`src/rtl/oam_dma_if.sv`:
```
// oam_dma_if: groups the sprite-DMA trigger, the CPU-memory read port, the
// CPU-side PPU register access, the PPU register port and the status outputs.
// The master modport is the DMA engine. The slave modport is its surroundings.
// Optional signal dma_sum exists only when OAM_DMA_CHECKSUM_EN is defined.
interface oam_dma_if;
  logic        trig;
  logic [7:0]  trig_page;
  logic [2:0]  cpu_ppu_address;
  logic [7:0]  cpu_ppu_wdata;
  logic        cpu_ppu_rw;
  logic        cpu_ppu_cs;
  logic [15:0] mem_addr;
  logic        mem_rd;
  logic [7:0]  mem_rdata;
  logic [2:0]  ppu_address;
  logic [7:0]  ppu_wdata;
  logic        ppu_rw;
  logic        ppu_cs;
  logic        cpu_halt;
  logic        busy;
  logic        done;
`ifdef OAM_DMA_CHECKSUM_EN
  logic [7:0]  dma_sum;

  modport master (
    input  trig, trig_page, cpu_ppu_address, cpu_ppu_wdata, cpu_ppu_rw, cpu_ppu_cs, mem_rdata,
    output mem_addr, mem_rd, ppu_address, ppu_wdata, ppu_rw, ppu_cs, cpu_halt, busy, done, dma_sum
  );
  modport slave (
    output trig, trig_page, cpu_ppu_address, cpu_ppu_wdata, cpu_ppu_rw, cpu_ppu_cs, mem_rdata,
    input  mem_addr, mem_rd, ppu_address, ppu_wdata, ppu_rw, ppu_cs, cpu_halt, busy, done, dma_sum
  );
`else
  modport master (
    input  trig, trig_page, cpu_ppu_address, cpu_ppu_wdata, cpu_ppu_rw, cpu_ppu_cs, mem_rdata,
    output mem_addr, mem_rd, ppu_address, ppu_wdata, ppu_rw, ppu_cs, cpu_halt, busy, done
  );
  modport slave (
    output trig, trig_page, cpu_ppu_address, cpu_ppu_wdata, cpu_ppu_rw, cpu_ppu_cs, mem_rdata,
    input  mem_addr, mem_rd, ppu_address, ppu_wdata, ppu_rw, ppu_cs, cpu_halt, busy, done
  );
`endif
endinterface

```
`src/rtl/oam_dma.sv`:
```
// oam_dma: sprite-DMA engine. A $4014 write (trig) copies one CPU memory page
// into PPU OAM by repeated OAMDATA writes. The CPU is halted during the copy.
// Reads happen only on get cycles (parity 0). Writes happen on put cycles.
// When idle, CPU accesses to the PPU registers pass straight through.
// Optional feature macro: OAM_DMA_CHECKSUM_EN adds dma_sum, the modulo-256 sum
// of the bytes written during the current transfer.
module oam_dma #(
  parameter int unsigned XFER_LEN    = 256,
  parameter logic [2:0]  OAMDATA_REG = 3'd4
) (
  input  logic      clk,
  input  logic      rst_n,
  oam_dma_if.master bus
);

  typedef enum logic [2:0] {
    ST_IDLE  = 3'd0,
    ST_HALT  = 3'd1,
    ST_ALIGN = 3'd2,
    ST_READ  = 3'd3,
    ST_WRITE = 3'd4
  } state_e;

  // The transfer length is a power of two no larger than 256.
  // The index therefore never needs more than 8 bits.
  // The low address byte never carries into the page.
  localparam logic [7:0] IDX_LAST = 8'(XFER_LEN - 32'd1);

  state_e     state_q, state_d;
  logic       parity_q;
  logic [7:0] idx_q, idx_d;
  logic [7:0] page_q, page_d;
  logic       done_q, done_d;

  // Free-running get/put parity: 0 = get cycle, 1 = put cycle.
  always_ff @(posedge clk or negedge rst_n) begin
    if (!rst_n) begin
      parity_q <= 1'b0;
    end else begin
      parity_q <= ~parity_q;
    end
  end

  // Transfer state, byte index, source page and done pulse registers.
  always_ff @(posedge clk or negedge rst_n) begin
    if (!rst_n) begin
      state_q <= ST_IDLE;
      idx_q   <= 8'd0;
      page_q  <= 8'd0;
      done_q  <= 1'b0;
    end else begin
      state_q <= state_d;
      idx_q   <= idx_d;
      page_q  <= page_d;
      done_q  <= done_d;
    end
  end

  // Next-state logic. A trigger is accepted only in IDLE, so a trigger that
  // arrives while a copy is running is dropped rather than queued.
  always_comb begin
    state_d = state_q;
    idx_d   = idx_q;
    page_d  = page_q;
    done_d  = 1'b0;
    case (state_q)
      ST_IDLE: begin
        if (bus.trig) begin
          page_d  = bus.trig_page;
          idx_d   = 8'd0;
          state_d = ST_HALT;
        end else begin
          state_d = ST_IDLE;
        end
      end
      ST_HALT: begin
        // parity_q=1 now means the next cycle is a get cycle.
        if (parity_q) begin
          state_d = ST_READ;
        end else begin
          state_d = ST_ALIGN;
        end
      end
      ST_ALIGN: begin
        state_d = ST_READ;
      end
      ST_READ: begin
        state_d = ST_WRITE;
      end
      ST_WRITE: begin
        if (idx_q == IDX_LAST) begin
          state_d = ST_IDLE;
          done_d  = 1'b1;
        end else begin
          idx_d   = idx_q + 8'd1;
          state_d = ST_READ;
        end
      end
      default: begin
        state_d = ST_IDLE;
      end
    endcase
  end

  // Memory read port and status outputs, decoded from the registered state.
  always_comb begin
    bus.mem_addr = {page_q, idx_q};
    bus.mem_rd   = (state_q == ST_READ);
    bus.cpu_halt = (state_q != ST_IDLE);
    bus.busy     = (state_q != ST_IDLE);
    bus.done     = done_q;
  end

  // PPU port multiplexer. The port passes CPU accesses through in IDLE and HALT.
  // It is quiet in ALIGN and READ. It writes OAMDATA in WRITE.
  always_comb begin
    bus.ppu_address = bus.cpu_ppu_address;
    bus.ppu_wdata   = bus.cpu_ppu_wdata;
    bus.ppu_rw      = bus.cpu_ppu_rw;
    bus.ppu_cs      = bus.cpu_ppu_cs;
    case (state_q)
      ST_IDLE, ST_HALT: begin
        bus.ppu_address = bus.cpu_ppu_address;
        bus.ppu_wdata   = bus.cpu_ppu_wdata;
        bus.ppu_rw      = bus.cpu_ppu_rw;
        bus.ppu_cs      = bus.cpu_ppu_cs;
      end
      ST_WRITE: begin
        bus.ppu_address = OAMDATA_REG;
        bus.ppu_wdata   = bus.mem_rdata;
        bus.ppu_rw      = 1'b0;
        bus.ppu_cs      = 1'b1;
      end
      default: begin
        bus.ppu_address = 3'd0;
        bus.ppu_wdata   = 8'd0;
        bus.ppu_rw      = 1'b1;
        bus.ppu_cs      = 1'b0;
      end
    endcase
  end

`ifdef OAM_DMA_CHECKSUM_EN
  logic [7:0] sum_q, sum_d;

  // Checksum update. The sum clears when a trigger is accepted. Each OAMDATA
  // byte is added as it is written. After the copy, the sum holds its value.
  always_comb begin
    sum_d = sum_q;
    if ((state_q == ST_IDLE) && bus.trig) begin
      sum_d = 8'd0;
    end else if (state_q == ST_WRITE) begin
      sum_d = sum_q + bus.mem_rdata;
    end else begin
      sum_d = sum_q;
    end
  end

  // Checksum register.
  always_ff @(posedge clk or negedge rst_n) begin
    if (!rst_n) begin
      sum_q <= 8'd0;
    end else begin
      sum_q <= sum_d;
    end
  end

  assign bus.dma_sum = sum_q;
`endif

endmodule
```
`src/flat_wrapper.sv`:
```
// flat-port wrapper written by rule: the top's interface ports become plain ports
module oam_dma_flat 
#(
  parameter int unsigned XFER_LEN    = 256,
  parameter logic [2:0]  OAMDATA_REG = 3'd4
)
  (clk, rst_n, bus_trig, bus_trig_page, bus_cpu_ppu_address, bus_cpu_ppu_wdata, bus_cpu_ppu_rw, bus_cpu_ppu_cs, bus_mem_rdata, bus_mem_addr, bus_mem_rd, bus_ppu_address, bus_ppu_wdata, bus_ppu_rw, bus_ppu_cs, bus_cpu_halt, bus_busy, bus_done);
  oam_dma_if bus_i ();
  input  logic clk;
  input  logic rst_n;
  input wire logic [$bits(bus_i.trig)-1:0] bus_trig;
  input wire logic [$bits(bus_i.trig_page)-1:0] bus_trig_page;
  input wire logic [$bits(bus_i.cpu_ppu_address)-1:0] bus_cpu_ppu_address;
  input wire logic [$bits(bus_i.cpu_ppu_wdata)-1:0] bus_cpu_ppu_wdata;
  input wire logic [$bits(bus_i.cpu_ppu_rw)-1:0] bus_cpu_ppu_rw;
  input wire logic [$bits(bus_i.cpu_ppu_cs)-1:0] bus_cpu_ppu_cs;
  input wire logic [$bits(bus_i.mem_rdata)-1:0] bus_mem_rdata;
  output wire logic [$bits(bus_i.mem_addr)-1:0] bus_mem_addr;
  output wire logic [$bits(bus_i.mem_rd)-1:0] bus_mem_rd;
  output wire logic [$bits(bus_i.ppu_address)-1:0] bus_ppu_address;
  output wire logic [$bits(bus_i.ppu_wdata)-1:0] bus_ppu_wdata;
  output wire logic [$bits(bus_i.ppu_rw)-1:0] bus_ppu_rw;
  output wire logic [$bits(bus_i.ppu_cs)-1:0] bus_ppu_cs;
  output wire logic [$bits(bus_i.cpu_halt)-1:0] bus_cpu_halt;
  output wire logic [$bits(bus_i.busy)-1:0] bus_busy;
  output wire logic [$bits(bus_i.done)-1:0] bus_done;
  assign bus_i.trig = bus_trig;
  assign bus_i.trig_page = bus_trig_page;
  assign bus_i.cpu_ppu_address = bus_cpu_ppu_address;
  assign bus_i.cpu_ppu_wdata = bus_cpu_ppu_wdata;
  assign bus_i.cpu_ppu_rw = bus_cpu_ppu_rw;
  assign bus_i.cpu_ppu_cs = bus_cpu_ppu_cs;
  assign bus_i.mem_rdata = bus_mem_rdata;
  assign bus_mem_addr = bus_i.mem_addr;
  assign bus_mem_rd = bus_i.mem_rd;
  assign bus_ppu_address = bus_i.ppu_address;
  assign bus_ppu_wdata = bus_i.ppu_wdata;
  assign bus_ppu_rw = bus_i.ppu_rw;
  assign bus_ppu_cs = bus_i.ppu_cs;
  assign bus_cpu_halt = bus_i.cpu_halt;
  assign bus_busy = bus_i.busy;
  assign bus_done = bus_i.done;
  oam_dma #(.XFER_LEN(XFER_LEN), .OAMDATA_REG(OAMDATA_REG)) u_core (.clk(clk), .rst_n(rst_n), .bus(bus_i));
endmodule
```
`config.mk`:
```
export PLATFORM = asap7
export DESIGN_NAME = oam_dma_flat
export DESIGN_NICKNAME = d
export VERILOG_FILES = /design/src/rtl/oam_dma_if.sv /design/src/rtl/oam_dma.sv /design/src/flat_wrapper.sv
export SDC_FILE = /design/constraint.sdc
export NUM_CORES = 1
export LEC_CHECK = 0
export BUFFER_PORTS_ARGS = -buffer_cell BUFx4_ASAP7_75t_R
export CAP_MARGIN = 10
export CORE_MARGIN = 2.5
export CORE_UTILIZATION = 45
export CORNER = TC
export CTS_BUF_LIST = BUFx16f_ASAP7_75t_R
export CTS_CLUSTER_DIAMETER = 40
export DETAILED_ROUTE_END_ITERATION = 8
export PLACE_DENSITY_LB_ADDON = 0.12
export SYNTH_ARGS = -nofsm -noshare
export SYNTH_HDL_FRONTEND = slang
export SYNTH_SLANG_ARGS = --single-unit
```
`constraint.sdc`:
```
# times in ps, capacitances in fF
create_clock -name clk -period 328 [get_ports clk]
set_input_delay 16.4 -clock clk [delete_from_list [all_inputs] [get_ports clk]]
set_output_delay 16.4 -clock clk [all_outputs]
set_load 0.5 [all_outputs]
```
Word level (Yosys, flattened, before mapping). Index checks and enable logic that the tools add are counted.

Bits of input ports: 32. Flip-flop bits (word level): 21. Output and inout port bits: 33. Word-level logic and storage cells: 33.

Muxes and demuxes: 13. Equal/unequal tests: 7. Reductions and logical operators: 6. Bitwise gates (word level): 1. Add/sub/neg operators: 1.

Operators with widths (count): 8-bit one-hot mux with 2 select lines (2); 8-bit 2-to-1 mux (2); 3-bit one-hot mux with 5 select lines (1); 8-bit by 1-bit adder with 8-bit output (second input constant) (1); 8-bit == test (second input constant) (1); 3-bit by 2-bit == test with 1-bit output (second input constant) (2); 3-bit one-hot mux with 2 select lines (1); 1-bit 2-to-1 mux (4); 2-bit inequality test (second input constant) (2); 1-bit one-hot mux with 2 select lines (2); 3-bit by 1-bit == test with 1-bit output (second input constant) (1); 3-bit == test (second input constant) (1); 3-bit zero test (1); 3-bit AND reduction (1); 3-bit nonzero test (1); 2-bit 2-to-1 mux (1); 2-bit AND reduction (1); 2-bit nonzero test (1); 2-bit OR reduction (1); 1-bit inverter (1).

Logic depth before layout (Yosys ltp). Gate-level depths: netlist of the first run.

Depth in word-level cells: 3. Mapped depth: 7. Depth with buffers taken out: 4.

Worst setup path after synthesis of the first run. Ideal clock, no wire load.

Path kind: flip-flop to flip-flop. Start: reg u_core.idx_q[0]. End: reg u_core.idx_q[1]. Path slack: 70.1 ps. Cell stages (with the launch flop): 7. Path buffers: 2. Period minus slack after synthesis: 257.9 ps. Data arrival time: 230.3 ps. Data required time: 300.5 ps. Path through: DFFASRHQNx1 > BUFx6f > OR5x1 > OR2x2 > AO21x1 > BUFx4f > OAI22x1.

Longest elaborated chain between the ends: 3. Elaborated cells on any way between the ends: 6. Those cells by class: 1 x add/sub; 2 x eq/ne; 2 x mux; 1 x reduce/logical.

Ends and longest elaborated chain: start: declaration (line oam_dma.sv:31) `logic [7:0] idx_q, idx_d;`; start signal: assignment (line oam_dma.sv:53) `idx_q <= idx_d;`; 8-bit by 1-bit adder with 8-bit output or 8-bit == test (tied branches) (line oam_dma.sv:95, oam_dma.sv:91); 8-bit 2-to-1 mux or 2-bit inequality test (tied branches); 8-bit one-hot mux with 2 select lines or 3-bit AND reduction (tied branches).

Several ways; a longest one is shown, not always the timed one. The select of a mux whose other input is x is not followed. A chain may end at the register's enable or synchronous reset.

Worst setup path in the final report of the first run.
Start: reg u_core.state_q[1]. End: out bus_ppu_wdata[3].

Longest elaborated chain between the ends: 3. Elaborated cells on any way between the ends: 5. Those cells by class: 2 x eq/ne; 1 x mux; 2 x reduce/logical.

Ends and longest elaborated chain: start: declaration (line oam_dma.sv:29) `state_e state_q, state_d;`; start signal: assignment (line oam_dma.sv:52) `state_q <= state_d;`; 3-bit by 1-bit == test with 1-bit output or 3-bit zero test (tied branches) (line oam_dma.sv:121) `case (state_q)`; 2-bit OR reduction (line oam_dma.sv:121); 8-bit one-hot mux with 2 select lines * (line oam_dma.sv:121); end: declaration (line flat_wrapper.sv:21) `output wire logic [$bits(bus_i.ppu_wdata)-1:0] bus_ppu_wdata;`.

Every way passes the cells marked *; elsewhere a longest branch is shown, timed or not.

==> reports/results.ini, run 1 <==
[clocking]
htreeDepth=1
clk_latency_ps=36
cts_tree=done
cts_buffer_depth=2
clock-sinks=21
cts_hold_buffers=1
root_buffer=BUFx16f
cts_setup_buffers=0
cts-resized-gates=0
cts_buffers=3
cts.reportedPaths.clkPinSlew_ps=10

[final_layout]
nNetsFinal=238
layout_commonest_cell=BUFx4
num_antenna_cells=0
final_cell_mix=64 x BUFx4, 23 x INVx1, 21 x DFFASRHQNx1, 21 x TIEHIx1, 13 x AO21x1
syn_to_final_growth_pct=53.97
fillers=202
final_cell_area_um2=26.33
drive_gt1_share_pct=42.44

[sta]
finalSetupTns_ps=0
hold_viol=0
rsz0062_at_grt=no
fin_crit_ps=275.7
finClkSkew_ps=1.311
slew_viol_final=0
whs_ps=4.679
clock.fmax_mhz=3627
finalSetupViolCount=0
maxSlewHeadroom_pct=68.68
fin_crit_sh_pct=84.05
worstMarginPinSlew_ps=100.2

[yosys]
synth_area_leader_cell=DFFASRHQNx1
yosys-top-cells-area=DFFASRHQNx1 47%, AO21x1 6.6%, INVx1 5.6%
ys_types=23
synth_seq_cells=21
avgSynthCellArea_um2=0.1402
yosysTopAreaCellShare_pct=46.55
synth.yosys.warnings=1
syn-cell-area_um2=17.10
ys_seq_area_share_pct=46.55
synthCells=122

[global_route]
grtUsagem4_pct=5.200
grt_max_degree=22
use_m2_pct=7.542
grt.busiest_layer=M2
grt_pass1_wl_um=704
grt-ovfl-total=0
grt_usage_pct=4.516
first_global_vias=1386
m3_usage_pct=6.731

[drt]
viasPerCell=5.558
num_vias=1384
ant_nets=0
dr.pass1.iters=3
post-route-drc-count=0
routed_wl_um=461
drt_iter0_markers=43
wire_per_inst_um=1.851

[worst_setup_path]
rrSetupSlack_ps=56
start_kind=flip-flop
critPathMaxFanout=17
end_kind=primary output
crit_required_ps=312
path_class=reg2out
cp.arrival_ps=259

[place]
place.detailed.hpwl_um=386.6
post_dp_cell_area_um2=25.25
port_buffers=64
gp_congestion=0.5162

[power_and_ir_drop]
p_total_mw=0.4531
peakVddDrop_v=0.006271
powerDensity_nw_per_um2=17210
leakagePower_nw=21.49

[floorplan]
die_w_um=11.16
core_um2=36.25
die-area_um2=124.6
fp.dieH_um=11.16
start_util_pct=47.18
ioPinCount=65
rows=22

[outcome]
status=finished, final reports clean

[flow_run]
cap_violations=0

[hold_path]
min_path_type=in2async

-- critical path: stages, from the launching register on --
cell and delay (ps):
DFFASRHQNx1 97, AND3x1 63, AO32x1 38, BUFx4 25
-- cells by family after synthesis --
family,count (synthesis),share of synthesized area [%]
DFF,21,46.55
buffers and inverters,31,10.32
other,1,0.2558
AOI/OAI and AO/OA,32,20.80
and+or+nand+nor,31,16.45
xor gates and xnor gates,6,5.627
-- worst paths after layout --
| kind | from | end | cells after the start |
|---|---|---|---|
| worst max-delay path | u_core.state_q[1]$_DFF_PN0_ | bus_ppu_wdata[3] | 3 |
| worst min-delay path | rst_n | u_core.page_q[5]$_DFFE_PN0P_ | 2 |
| worst max register to register | u_core.state_q[1]$_DFF_PN0_ | u_core.idx_q[7]$_DFFE_PN0P_ | 4 |
| worst min register to register | u_core.parity_q$_DFF_PN0_ | u_core.parity_q$_DFF_PN0_ | 0 |
| max in group asynchronous | rst_n | u_core.bus.done$_DFF_PN0_ | 2 |
| min in group clk | bus_trig_page[1] | u_core.page_q[1]$_DFFE_PN0P_ | 2 |
-- layer usage --
metal  wire [um]  vias to the layer above
M1             -                      549
M2           138                      705
M3           169                      102
M4           100                       28
M5            52                        0
M6             0                        0
M7             0                        -
-- area by class of cell --
cell class | instances | area, um^2 | share of cell area [%]
timing repair buffer | 68 | 6.867 | 26.08
multi-input combinational | 69 | 7.334 | 27.85
tap | 44 | 1.283 | 4.873
clock buffer | 3 | 0.9623 | 3.654
clock inverter | 1 | 0.04374 | 0.1661
sequential | 21 | 7.961 | 30.23
tie | 21 | 0.9185 | 3.488
inverter | 22 | 0.9623 | 3.654
-- flip-flops by register name, summed over array words and instances, names as in the netlist --
name / flops
u_core.bus.done: 1
u_core.idx_q: 8
u_core.parity_q: 1
u_core.state_q: 3
u_core.page_q: 8
-- power breakdown --
group	switching [mW]	internal [mW]	total [mW]
clock	0.0274	0.0639	0.0913
sequential	0.0273	0.0970	0.124
combinational	0.0937	0.144	0.238
-- through the flow --
step | std cells | utilization, % | setup WS (ps)
after floorplan | 142 | - | 70.12
after global placement | 244 | 69.67 | 58.61
after detailed placement | 244 | 69.67 | 57.23
after CTS | 249 | 72.65 | 53.01
after global routing | 249 | 72.65 | 41.65
final | 249 | 72.65 | 52.31
-- synth_stat cells --
master,number
XNOR2x2,6
DFFASRHQNx1,21
OR2x2,3
NAND2x1,3
AND2x2,5
TIEHIx1,1
INVx1,22
BUFx3,2
BUFx6f,1
OR3x1,4
OA211x2,2
AND3x1,5
BUFx2,5
OAI22x1,6
AOI21x1,1
OAI21x1,1
AO221x1,1
AO32x1,8
NOR2x1,9
NOR3x1,1
BUFx4f,1
OR5x1,1
AO21x1,13
Note: power is estimated with default switching activity, not from simulation.
==> run 2: changes to the inputs <==
- clock period: 328 -> 285 ps (I/O delays scaled with it)
==> run 2 against run 1 <==
Against the previous run:
- utilization rose by 1.0 points
- clock skew fell by 0.096 ps
- critical path depth rose by 1
- combinational power rose by 22%
- clock-buffer cell count did not move
- global-route usage rose by 0.21 points
- cell count rose by 1.6%
- clock power rose by 16%
- critical endpoint is now u_core.idx_q[5]$_DFFE_PN0P_
- largest cell class unchanged
==> reports/results.ini, run 2 (synthesized netlist as in run 1, its figures left out) <==
[outcome]
status=finished, final reports clean

[sta]
hold_viol=0  ; unchanged
finClkSkew_ps=1.215  ; -0.09591 ps
clock.fmax_mhz=3716
maxSlewHeadroom_pct=72.15  ; +3.5 points
worst_slack_ps=15.90  ; -36.42 ps
finalSetupTns_ps=0  ; unchanged
fin_crit_sh_pct=94.42
rsz0062_at_grt=no
slew_viol_final=0  ; unchanged
finalSetupViolCount=0  ; unchanged
worstMarginPinSlew_ps=89.12  ; -11.09 ps
whs_ps=1.848  ; -2.831 ps
fin_crit_ps=269.1

[power_and_ir_drop]
combPwrFrac_pct=54.6  ; +2.2 points
powerDensity_nw_per_um2=19930  ; +16%
p_switching_mw=0.1751  ; +18%
p_total_mw=0.5322  ; +17%
leakagePower_nw=22.20  ; +3.3%
p_sw_share_pct=32.91  ; +0.15 points
peakVddDrop_v=0.007077  ; +13%
p_int_mw=0.3570  ; +17%
pwr-share-seq_pct=25.5  ; -1.9 points
power_frac_clock_pct=19.9  ; -0.2 points

[floorplan]
ioPinCount=65  ; unchanged
core_um2=36.25  ; unchanged
die-area_um2=124.6  ; unchanged
start_util_pct=47.18  ; unchanged
fp.dieH_um=11.16  ; unchanged
die_w_um=11.16  ; unchanged
rows=22  ; unchanged

[hold_path]
min_path_type=in2async

[place]
pre_cts_ws_ps=17.12  ; -40.11 ps
place.detailed.hpwl_um=399.7  ; +3.4%
post_dp_cell_area_um2=25.60  ; +1.4%
port_buffers=64  ; unchanged
gp_congestion=0.5057  ; -2.0%

[drt]
ant_nets=0  ; unchanged
wire_per_inst_um=1.862  ; +0.55%
num_vias=1461  ; +5.6%
dr.pass1.iters=2  ; -1
routed_wl_um=471  ; +2.2%
viasPerCell=5.775  ; +3.9%
post-route-drc-count=0  ; unchanged
drt_iter0_markers=31  ; -28%

[worst_setup_path]
path_cells=OR5x1 > OR2x2 > AO21x1 > OAI22x1
end_kind=flip-flop
worst-path-buf-inv=0  ; -1
worstReg2RegEnd=u_core.idx_q[5]$_DFFE_PN0P_
rr_worst_depth=4  ; unchanged
cpMaxStageDelayCell=DFFASRHQNx1
crit_required_ps=299  ; -13 ps
path_delay_family=simple AND/OR/NAND/NOR gates
cp_slowest_stage_delay_ps=74  ; -22 ps
rr_startpoint=u_core.idx_q[3]$_DFFE_PN0P_
critPathMaxFanout=7  ; -10
path_class=reg2reg
cp.arrival_ps=283  ; +24 ps
rrSetupSlack_ps=16  ; -40 ps
start_kind=flip-flop

[clocking]
cts_setup_buffers=0  ; unchanged
root_buffer=BUFx16f
cts_buffer_depth=2  ; unchanged
htreeDepth=1  ; unchanged
cts_tree=done
cts.reportedPaths.clkPinSlew_ps=10  ; about the same
cts_buffers=3  ; unchanged
clock-sinks=21  ; unchanged
clk_latency_ps=36  ; about the same
cts-resized-gates=0  ; unchanged

[final_layout]
largest_registers=u_core.idx_q x8, u_core.page_q x8, u_core.state_q x3
final_cell_mix=64 x BUFx4, 22 x INVx1, 21 x DFFASRHQNx1, 21 x TIEHIx1, 13 x AO21x1
syn_to_final_growth_pct=56.10
regArea_um2=7.961  ; unchanged
num_antenna_cells=0  ; unchanged
nNetsFinal=242  ; +1.7%
drive_gt1_share_pct=44.02  ; +1.6 points
multi_input_area_um2=7.334  ; unchanged
layout_commonest_cell=BUFx4
fillers=208  ; +3.0%
final_cell_area_um2=26.70  ; +1.4%

[flow_run]
cap_violations=0  ; unchanged

[global_route]
grt_usage_pct=4.723  ; +0.21 points
grt-ovfl-total=0  ; unchanged
grt_pass1_wl_um=746  ; +6.0%
grt_max_degree=22  ; unchanged
first_global_vias=1423  ; +2.7%

-- run 2: how the worst max path moves through the flow --
stage               depth (start not counted)                           to  slack, ps                         from
floorplan                                   6  u_core.idx_q[1]$_DFFE_PN0P_         27  u_core.idx_q[0]$_DFFE_PN0P_
global placement                            4  u_core.idx_q[0]$_DFFE_PN0P_         19  u_core.idx_q[3]$_DFFE_PN0P_
detailed placement                          4  u_core.idx_q[2]$_DFFE_PN0P_         17  u_core.idx_q[3]$_DFFE_PN0P_
finish                                      4  u_core.idx_q[5]$_DFFE_PN0P_         16  u_core.idx_q[3]$_DFFE_PN0P_
CTS                                         4  u_core.idx_q[2]$_DFFE_PN0P_         17  u_core.idx_q[3]$_DFFE_PN0P_
global route                                4  u_core.idx_q[2]$_DFFE_PN0P_          9  u_core.idx_q[3]$_DFFE_PN0P_
-- run 2: layer usage --
layer  share of wire, %  routed length (um)  track usage (%)  vias to the layer above
M2                   27                 129            7.619                      760
M6                    0                   0                0                        0
M7                    0                   0                0                        -
M4                   23                 106            5.362                       33
M5                  9.6                  45            3.069                        0
M3                   40                 189            7.717                      111
M1                    -                   -                -                      557
-- run 2: power groups by stage --
stage	Combinational (mW)	Clock, mW	Sequential (mW)
6_report	0.290	0.106	0.136
3_3_place_gp	0.290	0	0.136
3_5_place_dp	0.292	0	0.137
4_1_cts	0.294	0.107	0.136
5_1_grt	0.307	0.110	0.138
2_1_floorplan	0.174	0	0.136
-- run 2: layout make-up --
type                       instances  share of cell area (%)
clock buffer                       3                   3.605
clock inverter                     1                  0.2185
inverter                          22                   3.605
multi-input combinational         69                   27.47
sequential                        21                   29.82
tap                               44                   4.806
tie                               21                   3.441
timing repair buffer              72                   27.03
-- run 2: through the flow --
stage / instances / utilization [%]
6_report: 253 / 73.65
3_3_place_gp: 248 / 70.64
3_5_place_dp: 248 / 70.64
4_1_cts: 253 / 73.65
5_1_grt: 253 / 73.65
2_1_floorplan: 142 / -
-- run 2: timing repair --
action | CTS | global route
hold endpoints to repair | 21 | 0
endpoints found under the setup margin | 0 | 0
hold buffers | 1 | 0
